<file path="src/rtl/u_rx.sv">
// u_rx: oversampled 8-bit UART receiver (8 data bits LSB first, one stop bit).
// Define U_RX_PARITY_EN to add one even-parity bit after D7 and drive rx_parity_err.
module u_rx #(
  parameter int OVERSAMPLE = 16
) (
  input  logic       clk,
  input  logic       rst_n,
  input  logic       baud_en_rx,
  input  logic       rx_in,
  output logic [7:0] data_out,
  output logic       rx_valid,
  output logic       rx_active,
  output logic       rx_frame_err,
  output logic       rx_parity_err
);

  localparam int CW = (OVERSAMPLE > 1) ? $clog2(OVERSAMPLE) : 1;
  localparam logic [CW-1:0] HALF = CW'(OVERSAMPLE / 2 - 1);
  localparam logic [CW-1:0] LAST = CW'(OVERSAMPLE - 1);

  typedef enum logic [2:0] {
    IDLE,
    START,
    DATA,
    PARITY,
    STOP,
    HOLD
  } state_t;

  state_t          state;
  logic [CW-1:0]   cnt;
  logic [2:0]      idx;
  logic [7:0]      shift;
  logic            rx_meta;
  logic            rx_s;
  logic            run;
  logic            armed;
  logic            tick;
`ifdef U_RX_PARITY_EN
  logic            par_bad;
`endif

  always_ff @(posedge clk or negedge rst_n) begin
    if (!rst_n) begin
      rx_meta <= 1'b1;
      rx_s    <= 1'b1;
    end else begin
      rx_meta <= rx_in;
      rx_s    <= rx_meta;
    end
  end

  // run stays low on the first edge after release so a tick on that edge is dropped
  always_ff @(posedge clk or negedge rst_n) begin
    if (!rst_n) run <= 1'b0;
    else        run <= 1'b1;
  end

  assign tick = baud_en_rx & run;

  // armed requires the line to be seen high after reset, so a line that is
  // already low at release (mid-frame) is not taken as a start bit
  always_ff @(posedge clk or negedge rst_n) begin
    if (!rst_n) begin
      state        <= IDLE;
      cnt          <= '0;
      idx          <= 3'd0;
      shift        <= 8'h00;
      data_out     <= 8'h00;
      rx_valid     <= 1'b0;
      rx_active    <= 1'b0;
      rx_frame_err <= 1'b0;
      armed        <= 1'b0;
`ifdef U_RX_PARITY_EN
      rx_parity_err <= 1'b0;
      par_bad       <= 1'b0;
`endif
    end else begin
      rx_valid     <= 1'b0;
      rx_frame_err <= 1'b0;
`ifdef U_RX_PARITY_EN
      rx_parity_err <= 1'b0;
`endif
      if (tick) begin
        case (state)
          IDLE: begin
            if (rx_s) begin
              armed <= 1'b1;
            end else if (armed) begin
              state     <= START;
              cnt       <= '0;
              rx_active <= 1'b1;
            end
          end
          START: begin
            if (cnt == HALF) begin
              cnt <= '0;
              if (!rx_s) begin
                state <= DATA;
                idx   <= 3'd0;
              end else begin
                state     <= IDLE;
                rx_active <= 1'b0;
              end
            end else begin
              cnt <= cnt + 1'b1;
            end
          end
          DATA: begin
            if (cnt == LAST) begin
              cnt        <= '0;
              shift[idx] <= rx_s;
              if (idx == 3'd7) begin
`ifdef U_RX_PARITY_EN
                state <= PARITY;
`else
                state <= STOP;
`endif
              end else begin
                idx <= idx + 3'd1;
              end
            end else begin
              cnt <= cnt + 1'b1;
            end
          end
`ifdef U_RX_PARITY_EN
          PARITY: begin
            if (cnt == LAST) begin
              cnt     <= '0;
              par_bad <= rx_s ^ (^shift);
              state   <= STOP;
            end else begin
              cnt <= cnt + 1'b1;
            end
          end
`endif
          STOP: begin
            if (cnt == LAST) begin
              cnt <= '0;
`ifdef U_RX_PARITY_EN
              rx_parity_err <= par_bad;
              par_bad       <= 1'b0;
`endif
              if (rx_s) begin
                data_out  <= shift;
                rx_valid  <= 1'b1;
                state     <= IDLE;
                rx_active <= 1'b0;
              end else begin
                rx_frame_err <= 1'b1;
                state        <= HOLD;
              end
            end else begin
              cnt <= cnt + 1'b1;
            end
          end
          HOLD: begin
            if (rx_s) begin
              state     <= IDLE;
              rx_active <= 1'b0;
            end
          end
          default: begin
            state     <= IDLE;
            cnt       <= '0;
            rx_active <= 1'b0;
          end
        endcase
      end
    end
  end

`ifndef U_RX_PARITY_EN
  assign rx_parity_err = 1'b0;
`endif

  a_valid_ferr_exclusive: assert property (@(posedge clk) disable iff (!rst_n)
    !(rx_valid && rx_frame_err));
  a_valid_one_clk: assert property (@(posedge clk) disable iff (!rst_n)
    rx_valid |=> !rx_valid);
  a_ferr_one_clk: assert property (@(posedge clk) disable iff (!rst_n)
    rx_frame_err |=> !rx_frame_err);

endmodule
</file>
<file path="config.mk">
export PLATFORM = ihp-sg13g2
export DESIGN_NAME = u_rx
export DESIGN_NICKNAME = d
export VERILOG_FILES = /design/src/rtl/u_rx.sv
export SDC_FILE = /design/constraint.sdc
export NUM_CORES = 1
export LEC_CHECK = 0
export BUFFER_PORTS_ARGS = -buffer_cell sg13g2_buf_2
export CORE_UTILIZATION = 58
export DETAILED_ROUTE_END_ITERATION = 10
export GPL_TIMING_DRIVEN = 0
export PLACE_DENSITY = 0.89
export SYNTH_ARGS = -nofsm -noshare
export SYNTH_HDL_FRONTEND = slang
export SYNTH_SLANG_ARGS = --single-unit
</file>
<file path="constraint.sdc">
create_clock -name clk -period 1.6 [get_ports clk]
set_clock_uncertainty 0.15 [all_clocks]
set_input_delay 0.16 -clock clk [delete_from_list [all_inputs] [get_ports clk]]
set_output_delay 0.16 -clock clk [all_outputs]
set_load 0.02 [all_outputs]
</file>
==> results of run 1 <==
where the power goes:
group,switching (uW),internal (uW)
Sequential,58.1,1230
Combinational,263,205
Clock,199,219
path summary, 6_finish.rpt:
path	from	end	slack, ns	depth (start not counted)
worst max-delay path	cnt[0]	shift[7]	0.08	7
max in group asynchronous	rst_n	data_out[0]	0.76	4
min in group asynchronous	rst_n	shift[6]	0.20	3
worst max register to register	cnt[0]	shift[7]	0.08	7
worst min register to register	rx_meta	rx_s	0.05	0
worst min-delay path	rx_meta	rx_s	0.05	0
synth_stat cells, drive strengths merged:
cell type / n
dfrbpq: 33
mux2: 21
nand2: 13
o21ai: 13
nand3: 12
nor2: 11
inv: 9
buf: 8
and2: 5
a21o: 4
a21oi: 4
nand2b: 4
nor3: 4
nor4: 4
nand4: 3
or2: 3
a221oi: 2
a22oi: 2
and3: 2
nor2b: 2
nand3b: 1
or3: 1
tiehi: 1
tielo: 1
xnor2: 1
xor2: 1
placed cells by master (no fill, tap or decap):
| cell type | synthesis | routed |
|---|---|---|
| nor4_2 | 2 | 2 |
| buf_8 | 1 | 2 |
| xnor2_1 | 1 | 1 |
| and3_1 | 2 | 2 |
| nand2b_1 | 4 | 4 |
| nor3_1 | 4 | 4 |
| buf_4 | 0 | 9 |
| a221oi_1 | 2 | 2 |
| nand3b_1 | 1 | 1 |
| or2_2 | 1 | 1 |
| mux2_1 | 21 | 21 |
| nor4_1 | 2 | 2 |
| nand4_1 | 3 | 3 |
| buf_2 | 1 | 16 |
| and2_1 | 5 | 5 |
| tiehi | 1 | 1 |
| or3_1 | 1 | 1 |
| or2_1 | 2 | 2 |
| a21oi_1 | 4 | 4 |
| tielo | 1 | 1 |
| inv_1 | 9 | 16 |
| buf_1 | 6 | 18 |
| dlygate4sd3_1 | 0 | 1 |
| a21o_1 | 4 | 4 |
| xor2_1 | 1 | 1 |
| a22oi_1 | 2 | 2 |
| nand3_1 | 12 | 12 |
| dfrbpq_1 | 33 | 33 |
| o21ai_1 | 13 | 13 |
| nor2b_1 | 2 | 2 |
| nand2_1 | 13 | 13 |
| nor2_1 | 11 | 11 |
logic make-up (layout without fill, tap and decap cells):
family / count (synthesis) / count (layout) / share of synthesized area [%]
flip-flops: 33 / 33 / 53.5
buffers and inverters: 17 / 62 / 4.15
other: 2 / 2 / 0.481
AND/OR/NAND/NOR: 65 / 65 / 19.8
XOR/XNOR: 2 / 2 / 0.962
multiplexers: 21 / 21 / 12.6
AO/OA/AOI/OAI: 25 / 25 / 8.47
area by class of cell:
class | instances | share of cell area, %
clock buffers | 9 | 3.79
multi-input cells | 113 | 36.6
clock inverters | 7 | 1.10
plain buffers | 8 | 2.21
flip-flops and latches | 33 | 46.8
inverters | 9 | 1.42
repair buffers | 29 | 7.62
tie cells | 2 | 0.421
sequential cells by signal, indices dropped and copies added (netlist names):
| name | count |
|---|---|
| armed | 1 |
| cnt | 4 |
| data_out | 8 |
| idx | 3 |
| run | 1 |
| rx_active | 1 |
| rx_frame_err | 1 |
| rx_meta | 1 |
| rx_s | 1 |
| rx_valid | 1 |
| shift | 8 |
| state | 3 |
stage by stage:
| stage | instance area (um^2) | hold WS (ns) | instances | setup TNS, ns | utilization [%] |
|---|---|---|---|---|---|
| floorplan | 3020 | 0.0336 | 165 | 0 | - |
| global placement | 3150 | 0.0376 | 179 | -0.00713 | 64.7 |
| detailed placement | 3230 | 0.0465 | 191 | -1.64 | 66.4 |
| CTS | 3440 | 0.0519 | 209 | 0 | 70.7 |
| global route | 3450 | 0.0549 | 210 | -0.0176 | 70.9 |
| finish | 3450 | 0.0463 | 210 | 0 | 70.9 |
what timing repair did:
item / CTS / global route
gates resized for setup: 0 / 1
endpoints found under the setup margin: 8 / 9
hold buffers: 1 / 0
hold endpoints to repair: 1 / 0
setup buffers: 1 / 1
pin swaps: 1 / 3
routing by layer:
layer | GRT usage, % | share of wire (%) | wire length [um] | vias up
Metal5 | 0 | 0 | 0 | -
Metal4 | 0 | 5.7 | 279 | 0
Metal3 | 9.81 | 42 | 2070 | 55
Metal2 | 17.5 | 52 | 2550 | 617
Metal1 | - | - | - | 686
==> results.toml, run 1 <==
[clock_network]
cts.sink_count = 33
clockBufferDepth = 2
clk_pin_slew_ns = 0.04
cts_tree = "built"
clkLatencyLatePin_ns = 0.22
cts-htree-levels = 3
cts_buffers = 9
clockRootBuffer = "buf_4"

[pwr]
ir_drop_v = 0.00244
p_leak_uw = 0.110
finalPower_uw = 2170
powerDensity_nw_per_um2 = 630

[place]
portBuffers = 14
dp_slack_ns = -0.211
dp_hpwl_mm = 3.73
routabilityCongestion = 0.472

[critical_path]
critPathLaunchType = "flop"
worstPathRequired_ns = 1.55
path_class = "reg -> reg"
slowest_stage = "nor4_2"
critPathBufInv = 2
path_delay_family = "simple AND/OR/NAND/NOR gates"
path_cells = "buf_8, buf_2, nand4_1, or2_2, nor4_2, nand3_1, mux2_1"
max_stage_delay_ns = 0.22
worstPathArrival_ns = 1.47
end_kind = "flop"
path_max_fanout = 8

[finish]
register_area_um2 = 1620
multi_input_area_um2 = 1260
nFillCells = 215
area_growth_pct = 14.3
drive_gt1_share_pct = 14.3
diodes = 0
nNetsFinal = 209

[synthesis]
synth_top_area_share_pct = 53.5
yosys_warnings = 1
synth_seq_cells = 33
yosysSeqAreaShare_pct = 53.5
synth_cell_types = 30
syn_area_um2 = 3020
synth_top_area_cell = "dfrbpq_1"
avgSynthCellArea_um2 = 18.3
yosys-top-cells-area = "dfrbpq_1 54%, mux2_1 13%, o21ai_1 3.9%"
syn_inst = 165
syn_nets = 169

[timing]
layout_setup_ws_ns = 0.0764
setup_violations = 0
worstMarginPinSlew_ns = 0.317
max_slew_margin_pct = 87.3
fin_crit_sh_pct = 95.2
min_period_ns = 1.52
fmaxAchievable_mhz = 656
drv_fanout = 0
finalHoldViolations = 0
drv_slew = 0

[job]
cap_viol_max_count = 0

[floorplanning]
rows = 18
die_height_um = 107
io-pin-count = 16
fp.coreArea_um2 = 4870
start_util_pct = 62.0
die-area_um2 = 11500
tap_cells = 0
die_x_um = 107

[global_route]
grt_pass1_wl_mm = 8.24
grt_use_total_pct = 6.60
grt_overflow = 0
grt_max_degree = 9
antenna_found_initial = 0
grt_pass1_vias = 1347

[routing]
drt-pass1-iter-count = 4
wl_mm = 4.89
viasPerCell = 6.47
route.vias.total = 1358
drc = 0
drtIter0Drc = 136
wl_per_cell_um = 23.3
ant_nets = 0

[hold_path]
min_path_type = "reg -> reg"

[outcome]
status = "finished clean"
Note: power is estimated with default switching activity, not from simulation.
==> run 2, diff against run 1 <==
BUFFER_PORTS_ARGS = unset   (was -buffer_cell sg13g2_buf_2)
CORE_UTILIZATION = 61   (was 58)
DONT_BUFFER_PORTS = 1   (was unset)
PLACE_DENSITY = 0.88   (was 0.89)
clock period = 1.46 ns   (was 1.6 ns; I/O delays follow)
==> run 2 against run 1 <==
  * Largest cell class unchanged
  * Setup slack lost 0.065 ns
  * Global-route usage shrank 0.37 points
  * Clock power grew 8.4%
  * Combinational power grew 16%
  * Final area shrank 0.26%
==> results.toml, run 2 (same netlist as run 1, synthesis figures left out) <==
[global_route]
grt_pass1_wl_mm = 7.50
grt_pass1_vias = 1235
grt_max_degree = 34
grt_use_total_pct = 6.23
antenna_found_initial = 0
grt_overflow = 0

[timing]
min_period_ns = 1.45
setup_violations = 0
worstMarginPinSlew_ns = 0.235
drv_slew = 0
max_slew_margin_pct = 90.6
hold_slack_ns = 0.0381
rsz0062_at_grt = "yes"
drv_fanout = 0
fin_crit_sh_pct = 99.2
finalHoldViolations = 0
fmaxAchievable_mhz = 691
layout_setup_ws_ns = 0.0118

[routing]
wl_per_cell_um = 25.6
drtIter0Drc = 187
route.vias.total = 1378
viasPerCell = 6.79
wl_mm = 5.19
ant_nets = 0
drt-pass1-iter-count = 4
drc = 0

[floorplanning]
die-area_um2 = 11100
fp.coreArea_um2 = 4770
start_util_pct = 63.3
die_height_um = 105
io-pin-count = 16
die_x_um = 105
rows = 18
tap_cells = 0

[pwr]
p_clk_share_pct = 18.8
p_sw_uw = 580
power.share.combinational_pct = 22.5
p_leak_uw = 0.108
seqPwrFrac_pct = 58.7
p_int_uw = 1830
powerDensity_nw_per_um2 = 700
ir_drop_v = 0.00703
p_sw_share_pct = 24.1

[place]
dp_slack_ns = -0.319
dp_hpwl_mm = 3.28
portBuffers = 0
routabilityCongestion = 0.468
dpl_cell_area_um2 = 3060
place_inst = 171

[critical_path]
worstPathArrival_ns = 1.39
end_kind = "flop"
path_class = "reg -> reg"
critPathLaunchType = "flop"
worstPathRequired_ns = 1.41
path_max_fanout = 8

[clock_network]
clockRootBuffer = "buf_4"
cts_buffers = 9
cts_tree = "built"
clkLatencyLatePin_ns = 0.22
clockBufferDepth = 2
cts.sink_count = 33
cts-htree-levels = 3
clk_pin_slew_ns = 0.04

[finish]
diodes = 0
finalInstanceArea_um2 = 3440
final_cell_count_no_fill = 203
area_growth_pct = 14.0
nNetsFinal = 202
final_cell_mix = "32 x dfrbpq_1, 21 x mux2_1, 20 x buf_1"
reg_top3 = "data_out x8, shift x8, cnt x4"
layout_commonest_cell = "dfrbpq_1"
drive_gt1_share_pct = 13.3

[job]
cap_viol_max_count = 0

[hold_path]
min_path_type = "in -> reg"

[outcome]
status = "finished clean"
==> run 2: cell count changes in the layout (fill, tap and decap cells not counted), moves of 2 or more <==
cell,delta
nor3_2,+2
buf_1,+2
nor3_1,-2
buf_2,-12
==> run 2: final timing paths <==
check | startpoint | to | slack [ns] | cells after the start
setup reg to reg | cnt[0] | data_out[0] | 0.01 | 7
setup / recovery | cnt[0] | data_out[0] | 0.01 | 7
hold reg to reg | rx_meta | rx_s | 0.05 | 0
hold / removal | baud_en_rx | rx_active | 0.04 | 3
max in group asynchronous | rst_n | data_out[7] | 0.33 | 3
min in group asynchronous | rst_n | data_out[2] | 0.54 | 2
==> run 2: what timing repair did <==
| item | 4_1_cts | 5_1_grt |
|---|---|---|
| resized for setup | 3 | 11 |
| pin swaps | 4 | 9 |
| cloned | 0 | 0 |
| hold buffers | 2 | 0 |
| hold endpoints to repair | 34 | 0 |
| setup buffers | 3 | 7 |
| endpoints found under the setup margin | 14 | 24 |
==> run 2: critical path: stages, from the launching register on <==
cell and delay (ns):
dfrbpq_2 0.20, buf_8 0.08, nand4_1 0.15, or2_2 0.19, buf_8 0.08, nor4_2 0.17
buf_8 0.14, mux2_1 0.17
==> run 2: power by group through the flow <==
stage | Clock (uW) | Combinational [uW] | Sequential (uW)
floorplan | 0 | 378 | 1410
detailed placement | 0 | 467 | 1420
global placement | 0 | 423 | 1420
finish | 453 | 543 | 1410
global route | 500 | 597 | 1420
CTS | 458 | 494 | 1410
==> run 2: cell type report <==
type | instances | area [um^2]
flip-flops and latches | 33 | 1620
fillers | 189 | 1330
multi-input cells | 113 | 1290
repair buffers | 23 | 247
clock buffers | 9 | 131
plain buffers | 7 | 52.6
inverters | 9 | 49.0
clock inverters | 7 | 38.1
tie cells | 2 | 14.5
==> run 2: per-layer routing <==
metal	vias up	GRT usage (%)	wire, um
Metal5	-	0	17
Metal2	645	16.9	2710
Metal3	58	8.98	2170
Metal1	670	-	-
Metal4	5	0.0443	288
==> run 2: metrics by stage <==
stage	TNS (ns)	power (uW)	util, %
floorplan	0	1780	-
global placement	-1.13	1840	63.3
detailed placement	-2.86	1890	64.2
CTS	0	2360	69.5
global route	-0.896	2520	72.2
finish	0	2410	72.2
